[src/rtl/logic_unit_pipe_if.sv]
// Bus between a producer/consumer and the pipelined logic unit.
// The unit itself takes the slave view; whatever feeds it and drains
// results takes the master view. WIDTH and TAG_W must match the unit.
interface logic_unit_pipe_if #(
    parameter int WIDTH = 32,
    parameter int TAG_W = 5
);
    logic             in_valid;
    logic             in_ready;
    logic [2:0]       in_op;
    logic [WIDTH-1:0] in_a;
    logic [WIDTH-1:0] in_b;
    logic [TAG_W-1:0] in_tag;
    logic             out_valid;
    logic             out_ready;
    logic [WIDTH-1:0] out_result;
    logic             out_zero;
    logic             out_parity;
    logic [TAG_W-1:0] out_tag;

    modport master (
        output in_valid, in_op, in_a, in_b, in_tag, out_ready,
        input  in_ready, out_valid, out_result, out_zero, out_parity, out_tag
    );

    modport slave (
        input  in_valid, in_op, in_a, in_b, in_tag, out_ready,
        output in_ready, out_valid, out_result, out_zero, out_parity, out_tag
    );
endinterface

[src/rtl/logic_unit_pipe.sv]
// Two-stage pipelined bitwise logic unit for the execute stage.
// Stage 1 captures the operands, op and tag of an accepted beat; stage 2
// evaluates the selected bitwise op and registers the result together with
// its zero/parity flags and the tag. Valid/ready on both sides, one beat per
// cycle when the consumer keeps up, and at most two beats held while stalled.
module logic_unit_pipe #(
    parameter int WIDTH = 32,
    parameter int TAG_W = 5
) (
    input  logic             clk,
    input  logic             rst_n,
    logic_unit_pipe_if.slave bus
);
    typedef enum logic [2:0] {
        OP_AND   = 3'b000,
        OP_OR    = 3'b001,
        OP_XOR   = 3'b010,
        OP_NOR   = 3'b011,
        OP_XNOR  = 3'b100,
        OP_ANDN  = 3'b101,
        OP_ORN   = 3'b110,
        OP_PASSA = 3'b111
    } op_e;

    logic             s1_valid;
    op_e              s1_op;
    logic [WIDTH-1:0] s1_a;
    logic [WIDTH-1:0] s1_b;
    logic [TAG_W-1:0] s1_tag;

    logic             s2_free;
    logic             accept;
    logic             xfer;

    logic [WIDTH-1:0] s2_result;
    logic             s2_zero;
    logic             s2_parity;

    // Stage 2 can take a new beat when it is empty or its beat leaves this
    // cycle. in_ready never looks at in_valid, and out_valid is a register,
    // so there is no combinational path from out_ready back to out_valid.
    assign s2_free      = !bus.out_valid || bus.out_ready;
    assign bus.in_ready = !s1_valid || s2_free;
    assign accept       = bus.in_valid && bus.in_ready;
    assign xfer         = s1_valid && s2_free;

    // Stage 1 occupancy: fill on accept, empty when the beat moves on.
    always_ff @(posedge clk or negedge rst_n) begin
        if (!rst_n) begin
            s1_valid <= 1'b0;
        end else if (accept) begin
            s1_valid <= 1'b1;
        end else if (xfer) begin
            s1_valid <= 1'b0;
        end
    end

    // Stage 1 payload: only written on accept, so it needs no reset.
    always_ff @(posedge clk) begin
        if (accept) begin
            s1_op  <= op_e'(bus.in_op);
            s1_a   <= bus.in_a;
            s1_b   <= bus.in_b;
            s1_tag <= bus.in_tag;
        end
    end

    // Evaluate the selected bitwise op on the stage 1 operands.
    always_comb begin
        s2_result = '0;
        case (s1_op)
            OP_AND:  s2_result = s1_a & s1_b;
            OP_OR:   s2_result = s1_a | s1_b;
            OP_XOR:  s2_result = s1_a ^ s1_b;
            OP_NOR:  s2_result = ~(s1_a | s1_b);
            OP_XNOR: s2_result = ~(s1_a ^ s1_b);
            OP_ANDN: s2_result = s1_a & ~s1_b;
            OP_ORN:  s2_result = s1_a | ~s1_b;
            default: s2_result = s1_a;
        endcase
    end

    // Flags come from the freshly computed result so they register with it.
    always_comb begin
        s2_zero   = (s2_result == '0);
        s2_parity = ^s2_result;
    end

    // Stage 2 output registers: load on transfer, drop valid once drained.
    always_ff @(posedge clk or negedge rst_n) begin
        if (!rst_n) begin
            bus.out_valid  <= 1'b0;
            bus.out_result <= '0;
            bus.out_zero   <= 1'b0;
            bus.out_parity <= 1'b0;
            bus.out_tag    <= '0;
        end else if (xfer) begin
            bus.out_valid  <= 1'b1;
            bus.out_result <= s2_result;
            bus.out_zero   <= s2_zero;
            bus.out_parity <= s2_parity;
            bus.out_tag    <= s1_tag;
        end else if (bus.out_ready) begin
            bus.out_valid  <= 1'b0;
        end
    end
endmodule

[src/flat_wrapper.sv]
// flat-port wrapper written by rule: the top's interface ports become plain ports
module logic_unit_pipe_flat 
#(
    parameter int WIDTH = 32,
    parameter int TAG_W = 5
)
  (clk, rst_n, bus_in_valid, bus_in_op, bus_in_a, bus_in_b, bus_in_tag, bus_out_ready, bus_in_ready, bus_out_valid, bus_out_result, bus_out_zero, bus_out_parity, bus_out_tag);
  logic_unit_pipe_if #(.WIDTH(WIDTH), .TAG_W(TAG_W)) bus_i ();
  input  logic clk;
  input  logic rst_n;
  input wire logic [$bits(bus_i.in_valid)-1:0] bus_in_valid;
  input wire logic [$bits(bus_i.in_op)-1:0] bus_in_op;
  input wire logic [$bits(bus_i.in_a)-1:0] bus_in_a;
  input wire logic [$bits(bus_i.in_b)-1:0] bus_in_b;
  input wire logic [$bits(bus_i.in_tag)-1:0] bus_in_tag;
  input wire logic [$bits(bus_i.out_ready)-1:0] bus_out_ready;
  output wire logic [$bits(bus_i.in_ready)-1:0] bus_in_ready;
  output wire logic [$bits(bus_i.out_valid)-1:0] bus_out_valid;
  output wire logic [$bits(bus_i.out_result)-1:0] bus_out_result;
  output wire logic [$bits(bus_i.out_zero)-1:0] bus_out_zero;
  output wire logic [$bits(bus_i.out_parity)-1:0] bus_out_parity;
  output wire logic [$bits(bus_i.out_tag)-1:0] bus_out_tag;
  assign bus_i.in_valid = bus_in_valid;
  assign bus_i.in_op = bus_in_op;
  assign bus_i.in_a = bus_in_a;
  assign bus_i.in_b = bus_in_b;
  assign bus_i.in_tag = bus_in_tag;
  assign bus_i.out_ready = bus_out_ready;
  assign bus_in_ready = bus_i.in_ready;
  assign bus_out_valid = bus_i.out_valid;
  assign bus_out_result = bus_i.out_result;
  assign bus_out_zero = bus_i.out_zero;
  assign bus_out_parity = bus_i.out_parity;
  assign bus_out_tag = bus_i.out_tag;
  logic_unit_pipe #(.WIDTH(WIDTH), .TAG_W(TAG_W)) u_core (.clk(clk), .rst_n(rst_n), .bus(bus_i));
endmodule
[config.mk]
export PLATFORM = asap7
export DESIGN_NAME = logic_unit_pipe_flat
export DESIGN_NICKNAME = d
export VERILOG_FILES = /design/src/rtl/logic_unit_pipe_if.sv /design/src/rtl/logic_unit_pipe.sv /design/src/flat_wrapper.sv
export SDC_FILE = /design/constraint.sdc
export NUM_CORES = 1
export LEC_CHECK = 0
export ABC_AREA = 1
export BUFFER_PORTS_ARGS = -buffer_cell BUFx2_ASAP7_75t_R
export CORE_UTILIZATION = 54
export CORNER = BC
export DETAILED_ROUTE_END_ITERATION = 10
export PLACE_DENSITY_LB_ADDON = 0.2
export REMOVE_ABC_BUFFERS = 1
export SETUP_SLACK_MARGIN = 10.0
export SYNTH_ARGS = -nofsm -noshare
export SYNTH_HDL_FRONTEND = slang
export SYNTH_SLANG_ARGS = --single-unit
[constraint.sdc]
# times in ps, capacitances in fF
create_clock -name clk -period 260 [get_ports clk]
set_input_delay 52 -clock clk [delete_from_list [all_inputs] [get_ports clk]]
set_output_delay 52 -clock clk [all_outputs]
set_load 1 [all_outputs]
=== Word-level counts from Yosys, hierarchy flattened ===
Cells that the tools add are included.

* Register bits after elaboration: 113
* Output and inout bits: 41
* Logic and storage cells: 40

* Eq/ne operators: 6
* Mux-type cells: 5
* Bitwise gates (word level): 8
* Reduce and logical (&&, ||, !) cells: 11

{| class="wikitable"
|+ Operators with widths
! cell !! count
|-
| 32-bit one-hot mux with 7 select lines || 1
|-
| 32-bit NOT || 3
|-
| 32-bit AND || 2
|-
| 32-bit OR || 2
|-
| 32-bit logical NOT || 1
|-
| 32-bit parity || 1
|-
| 32-bit bitwise XOR || 1
|-
| 3-bit equality test, second input constant || 3
|-
| 3-bit by 2-bit equality test with 1-bit output, second input constant || 2
|-
| 1-bit 2-to-1 mux || 4
|-
| 2-bit nonzero test || 2
|-
| 3-bit by 1-bit equality test with 1-bit output, second input constant || 1
|-
| 3-bit logical NOT || 1
|-
| 1-bit logical AND || 2
|-
| 1-bit logical NOT || 2
|-
| 1-bit logical OR || 2
|}

=== Logic depth before layout (Yosys ltp) ===
* Word-level depth: 5
* Gate-level depth with buffers: 15
* Depth with buffers taken out: 13

=== Worst setup path before layout ===
No wires, ideal clock.

* Path type: register -> register
* Start: register u_core.s1_op[0]
* End: register u_core.bus.out_parity (netlist name)
* Library setup time: 15.1 ps
* Arrival time: 281.9 ps
* Required time: 244.9 ps
* Path slack: -36.9 ps
* Cell stages (with the launch flop): 15
* Period minus slack after synthesis: 296.9 ps
* Cell sequence: DFFHQNx1 -> BUFx6f -> INVx3 -> NAND2x2 -> NOR2x1 -> BUFx3 -> XOR2x2 -> OAI21x1 -> NOR2x1 -> XOR2x2 -> XOR2x2 -> XOR2x2 -> XOR2x1 -> XOR2x1 -> AOI21x1

* Cells in the longest elaborated chain, start to end: 3
* Elaborated cells on any way between the ends: 9
* Classes of those cells: 6 x eq/ne; 1 x mux; 2 x reduce/logical

{| class="wikitable"
|+ Ends and longest elaborated chain
! item !! line !! RTL
|-
| from (decl) || logic_unit_pipe.sv:26 || <nowiki>op_e s1_op;</nowiki>
|-
| from (signal assigned) || logic_unit_pipe.sv:61 || <nowiki>s1_op <= op_e'(bus.in_op);</nowiki>
|-
| 3-bit equality test, or another cell as far along || logic_unit_pipe.sv:71 || <nowiki>case (s1_op)</nowiki>
|-
| 32-bit one-hot mux with 7 select lines * || logic_unit_pipe.sv:71 ||
|-
| 32-bit parity * || logic_unit_pipe.sv:86 || <nowiki>s2_parity = ^s2_result;</nowiki>
|}

Every way passes the cells marked *; elsewhere a longest branch is shown, timed or not.
A chain may end at the register's enable or synchronous reset.

=== Worst setup path in the final report ===
* Start: register u_core.s1_op[1]
* End: register u_core.bus.out_parity (netlist name)

* Cells in the longest elaborated chain, start to end: 3
* Elaborated cells on any way between the ends: 9
* Classes of those cells: 6 x eq/ne; 1 x mux; 2 x reduce/logical

{| class="wikitable"
|+ Ends and longest elaborated chain
! item !! line
|-
| 3-bit equality test, or another cell as far along || logic_unit_pipe.sv:71
|-
| 32-bit one-hot mux with 7 select lines * || logic_unit_pipe.sv:71
|-
| 32-bit parity * || logic_unit_pipe.sv:86
|}

Marked as above.

==> results <==
- At the pin with the least slew margin, the transition time is 150.0 ps.
- Setup repair after global routing could not meet its margin everywhere.
- Detailed routing placed a total of 249 µm of wire on M4.
- The clock tree buffer depth is 2.
- The detail route stage leaves a number of antenna-violating nets equal to 0.
- The detail-routed net length per standard cell is 1.785 µm.
- The worst register-to-register path has a setup slack of -39 ps.
- Once layout is complete, the cells apart from fillers number 1482.
- The final routed wirelength across all metal layers is 2645 µm.
- For this configuration, the core starts out at a cell density of 0.5527.
- Setup violations remaining at the end of the flow were counted as 2.
- By area, the combinational part of the netlist is dominated by simple AND/OR/NAND/NOR gates.
- The maximum operating frequency is 3344 MHz.
- The library cells used most frequently in the layout, excluding fill and tap cells, are NOR2x1_ASAP7_75t_R, BUFx3_ASAP7_75t_R, NAND2x1_ASAP7_75t_R.
- The area of the die is 303.9 µm².
- In the final layout, the share of cells above drive strength 1 is 0.3540.
- The final reports fail on negative setup slack.
- The routed wire length on M3 is 1311 µm.
- After layout, the minimum clock period comes to 299.0 ps.
- The placed cell area is 153.8 µm².
- The library cell with the largest summed area after synthesis is DFFHQNx1_ASAP7_75t_R.
- The clock tree synthesis step divided the H-tree into 4 levels.
- The M2 layer wirelength in the final routing is 1018 µm.
- For this run, asynchronously set or reset flops after synthesis account for 0.3628.
- The share of synthesized area in the top cell type comes to 0.1632.
- The tree is rooted in a BUFx4_ASAP7_75t_R.
- The floorplan has 56 rows.
- The floorplan step defined a core boundary enclosing 232.7 µm².
- The number of buffers inserted by port buffering is 116.
- Dividing the synthesized area by the synthesized cell count gives 0.1218 µm².
- The synthesized flop and latch total is 113.
- The count of yosys warnings during synthesis is 1.
- With fillers left out, the area of the finished cells amounts to 162.0 µm².
- The number of global-route vias before repair is 8814.
- After detailed routing, the number of remaining DRC violations is 0.
- At the end of the flow, the number of nets in the layout was 1433.
- The count of max-cap constraint violations is 0.
- The worst IR drop on VDD is 13100 µV.
- The count of pins over their slew limit is 0.
- The number of buffers created by CTS is 17.
- The launching element type of the critical path is a register.
- For this design the static power due to leakage is 105.6 nW.
- The clock tree skew after final layout is 4.406 ps.
- The clock drives 113 sinks.
- Leaving out fill and tap cells, the most frequent cell in the layout is NOR2x1_ASAP7_75t_R.
- The total grt overflow is 0.
- Measured against its own limit, the worst slew margin works out to 0.5313.
- The setup path with the least slack is of type register to register.
- Measured along the x axis, the die boundary spans 17.43 µm.
- Total power for the finished layout comes to 4.045 mW.
- The classification of the worst-slack hold path is input port to register.
- The core utilization of the finished layout is 0.6962.
- Once placement completed, the tool counted placed cells totaling 1427.
- The mapped netlist covers 128.6 µm².
- The sum of net half-perimeters after detailed placement is 2043 µm.
- The number of DRC violations after detailed-routing iteration 0 is 159.
- The number of failing hold endpoints at the final stage is 0.
- After detailed routing, no signal wire sits above M5.
- Summing over every cut layer, the via total after detailed routing is 9536.
- Synthesis produced 1056 cells.
- The flow ran to the end, but the final reports show violations.
- The per-cell via count in the routed design is 6.435.
- The area share of and/or/nand/nor cells after synthesis is 0.3322.
- The later pin in the worst-skew pair is clocked with a latency of 63 ps.
- The placer congestion estimate is 0.6135.
- The wire length of the first global-routing pass is 4245 µm.
- The share of synthesized cell area in full adder, half adder and majority cells is 0.
- The count of antenna diodes in the layout is 0.
- The largest net degree at the start of global routing is 42.
- The commonest register cell after synthesis is DFFHQNx1_ASAP7_75t_R.
- The filler cell count in the final layout is 1234.
- OpenSTA, run right after detailed placement, puts the worst setup slack at -36.98 ps.
- The overall track demand over capacity in global routing is 0.1081.
- The first detailed-routing pass ran for 4 iterations.
- The ratio of total power to cell area is 24970 nW/µm².
- The number of I/O pins is 117.
- Clock-pin slew was measured on the worst setup and hold paths at 13 ps.
- Dividing the final minimum period by the clock period gives 1.150.
- By area the synthesized netlist is led by DFFHQNx1_ASAP7_75t_R, NOR2x1_ASAP7_75t_R, DFFASRHQNx1_ASAP7_75t_R.
- The worst setup slack after layout is -39.04 ps.
- The area added between synthesis and finish is 25.97%.
- The arrival time of data at the critical path endpoint is 346 ps.
- The critical-path maximum fanout is 8.
- The clock tree from TritonCTS is built.
- The vertical die dimension is 17.43 µm.
- The area fraction in compound gates after synthesis is 0.1899.
- The endpoint required time on the critical path is 306 ps.
- The nature of the critical path endpoint is a register.
- The register area share after synthesis is 0.2841.
- The number of distinct library cells after synthesis is 30.
- Of the total synthesized cell area, the portion taken by XOR and XNOR cells is 0.1094.
-- state kept, by name, summed over array words and instances, names as in the netlist, 3 cells and up --
signal                 cells
u_core.bus.out_tag         5
u_core.s1_b               32
u_core.s1_a               32
u_core.s1_tag              5
u_core.s1_op               3
u_core.bus.out_result     32
-- path summary, 6_finish.rpt --
path                       depth (start not counted)                               endpoint                   startpoint
min reg2reg                                        1       u_core.bus.out_valid$_DFFE_PN0P_  u_core.s1_valid$_DFFE_PN0P_
max in group asynchronous                          1  u_core.bus.out_result[15]$_DFFE_PN0P_                        rst_n
max                                               15      u_core.bus.out_parity$_DFFE_PN0P_    u_core.s1_op[1]$_DFFE_PP_
min                                                2             u_core.s1_tag[2]$_DFFE_PP_                bus_in_tag[2]
max reg2reg                                       15      u_core.bus.out_parity$_DFFE_PN0P_    u_core.s1_op[1]$_DFFE_PP_
min in group asynchronous                          1      u_core.bus.out_tag[1]$_DFFE_PN0P_                        rst_n
-- metal layers --
metal / vias to the layer above / GRT usage
M7: - / 0
M6: 0 / 0
M5: 0 / 0.02514
M4: 68 / 0.02469
M3: 479 / 0.2200
M2: 5119 / 0.2557
M1: 3870 / -
-- through the flow --
stage          TNS, ps  hold WS [ps]
6_report        -56.76         2.123
3_5_place_dp    -51.74         41.06
3_3_place_gp    -46.22         40.28
4_1_cts         -50.53        0.9864
2_1_floorplan   -10339         35.10
5_1_grt         -75.83       0.06854
-- power by group --
group	switching, mW	internal (mW)	total [mW]
registers	0.139	0.817	0.956
clock network	0.303	0.622	0.924
logic	0.978	1.19	2.16
total	1.42	2.62	4.04
-- cell usage after synthesis, types with 9 or more instances --
library cell	number
DFFHQNx1_ASAP7_75t_R	72
NOR2x1_ASAP7_75t_R	203
OR2x2_ASAP7_75t_R	19
AOI21x1_ASAP7_75t_R	46
XOR2x2_ASAP7_75t_R	50
NAND3x1_ASAP7_75t_R	42
XNOR2x2_ASAP7_75t_R	29
OAI21x1_ASAP7_75t_R	43
AND2x2_ASAP7_75t_R	19
BUFx2_ASAP7_75t_R	49
NAND2x1_ASAP7_75t_R	144
DFFASRHQNx1_ASAP7_75t_R	41
INVx1_ASAP7_75t_R	105
AOI22x1_ASAP7_75t_R	22
BUFx3_ASAP7_75t_R	11
BUFx6f_ASAP7_75t_R	9
AO21x1_ASAP7_75t_R	109
-- worst max-delay path: stages, from the launching register on --
cell and delay (ps):
DFFHQNx1_ASAP7_75t_R 44, BUFx6f_ASAP7_75t_R 19, INVx3_ASAP7_75t_R 8, NOR2x2_ASAP7_75t_R 12, NAND2x2_ASAP7_75t_R 15, NAND2x2_ASAP7_75t_R 13, BUFx6f_ASAP7_75t_R 20, NAND2x1_ASAP7_75t_R 11
OAI21x1_ASAP7_75t_R 10, NOR2x1_ASAP7_75t_R 12, XOR2x2_ASAP7_75t_R 26, XOR2x2_ASAP7_75t_R 24, XOR2x2_ASAP7_75t_R 20, XOR2x1_ASAP7_75t_R 19, XOR2x1_ASAP7_75t_R 19, AOI21x1_ASAP7_75t_R 9
-- repair_timing --
action | in CTS | in global routing
endpoints found under the hold margin | 1 | 10
pin swaps | 8 | 7
gates cloned | 1 | 0
endpoints found under the setup margin | 2 | 2
resized for setup | 7 | 2
hold buffers | 1 | 10
setup buffers | 5 | 7
-- logic make-up after synthesis --
family                    Yosys count
and+or+nand+nor                   445
AOI/OAI and AO/OA                 231
buffers and inverters             179
DFF                               113
xor gates and xnor gates           87
other                               1
-- final cells by class --
| type | count | area (µm²) | area share |
|---|---|---|---|
| Tap cell | 112 | 3.266 | 0.02016 |
| Tie cell | 41 | 1.793 | 0.01107 |
| Clock inverter | 4 | 0.3208 | 0.001980 |
| Inverter | 109 | 4.884 | 0.03015 |
| Multi-Input combinational cell | 763 | 81.50 | 0.5031 |
| Clock buffer | 28 | 5.730 | 0.03537 |
| Timing Repair Buffer | 312 | 27.98 | 0.1727 |
| Sequential cell | 113 | 36.54 | 0.2255 |
(Power assumes the default switching activity.)
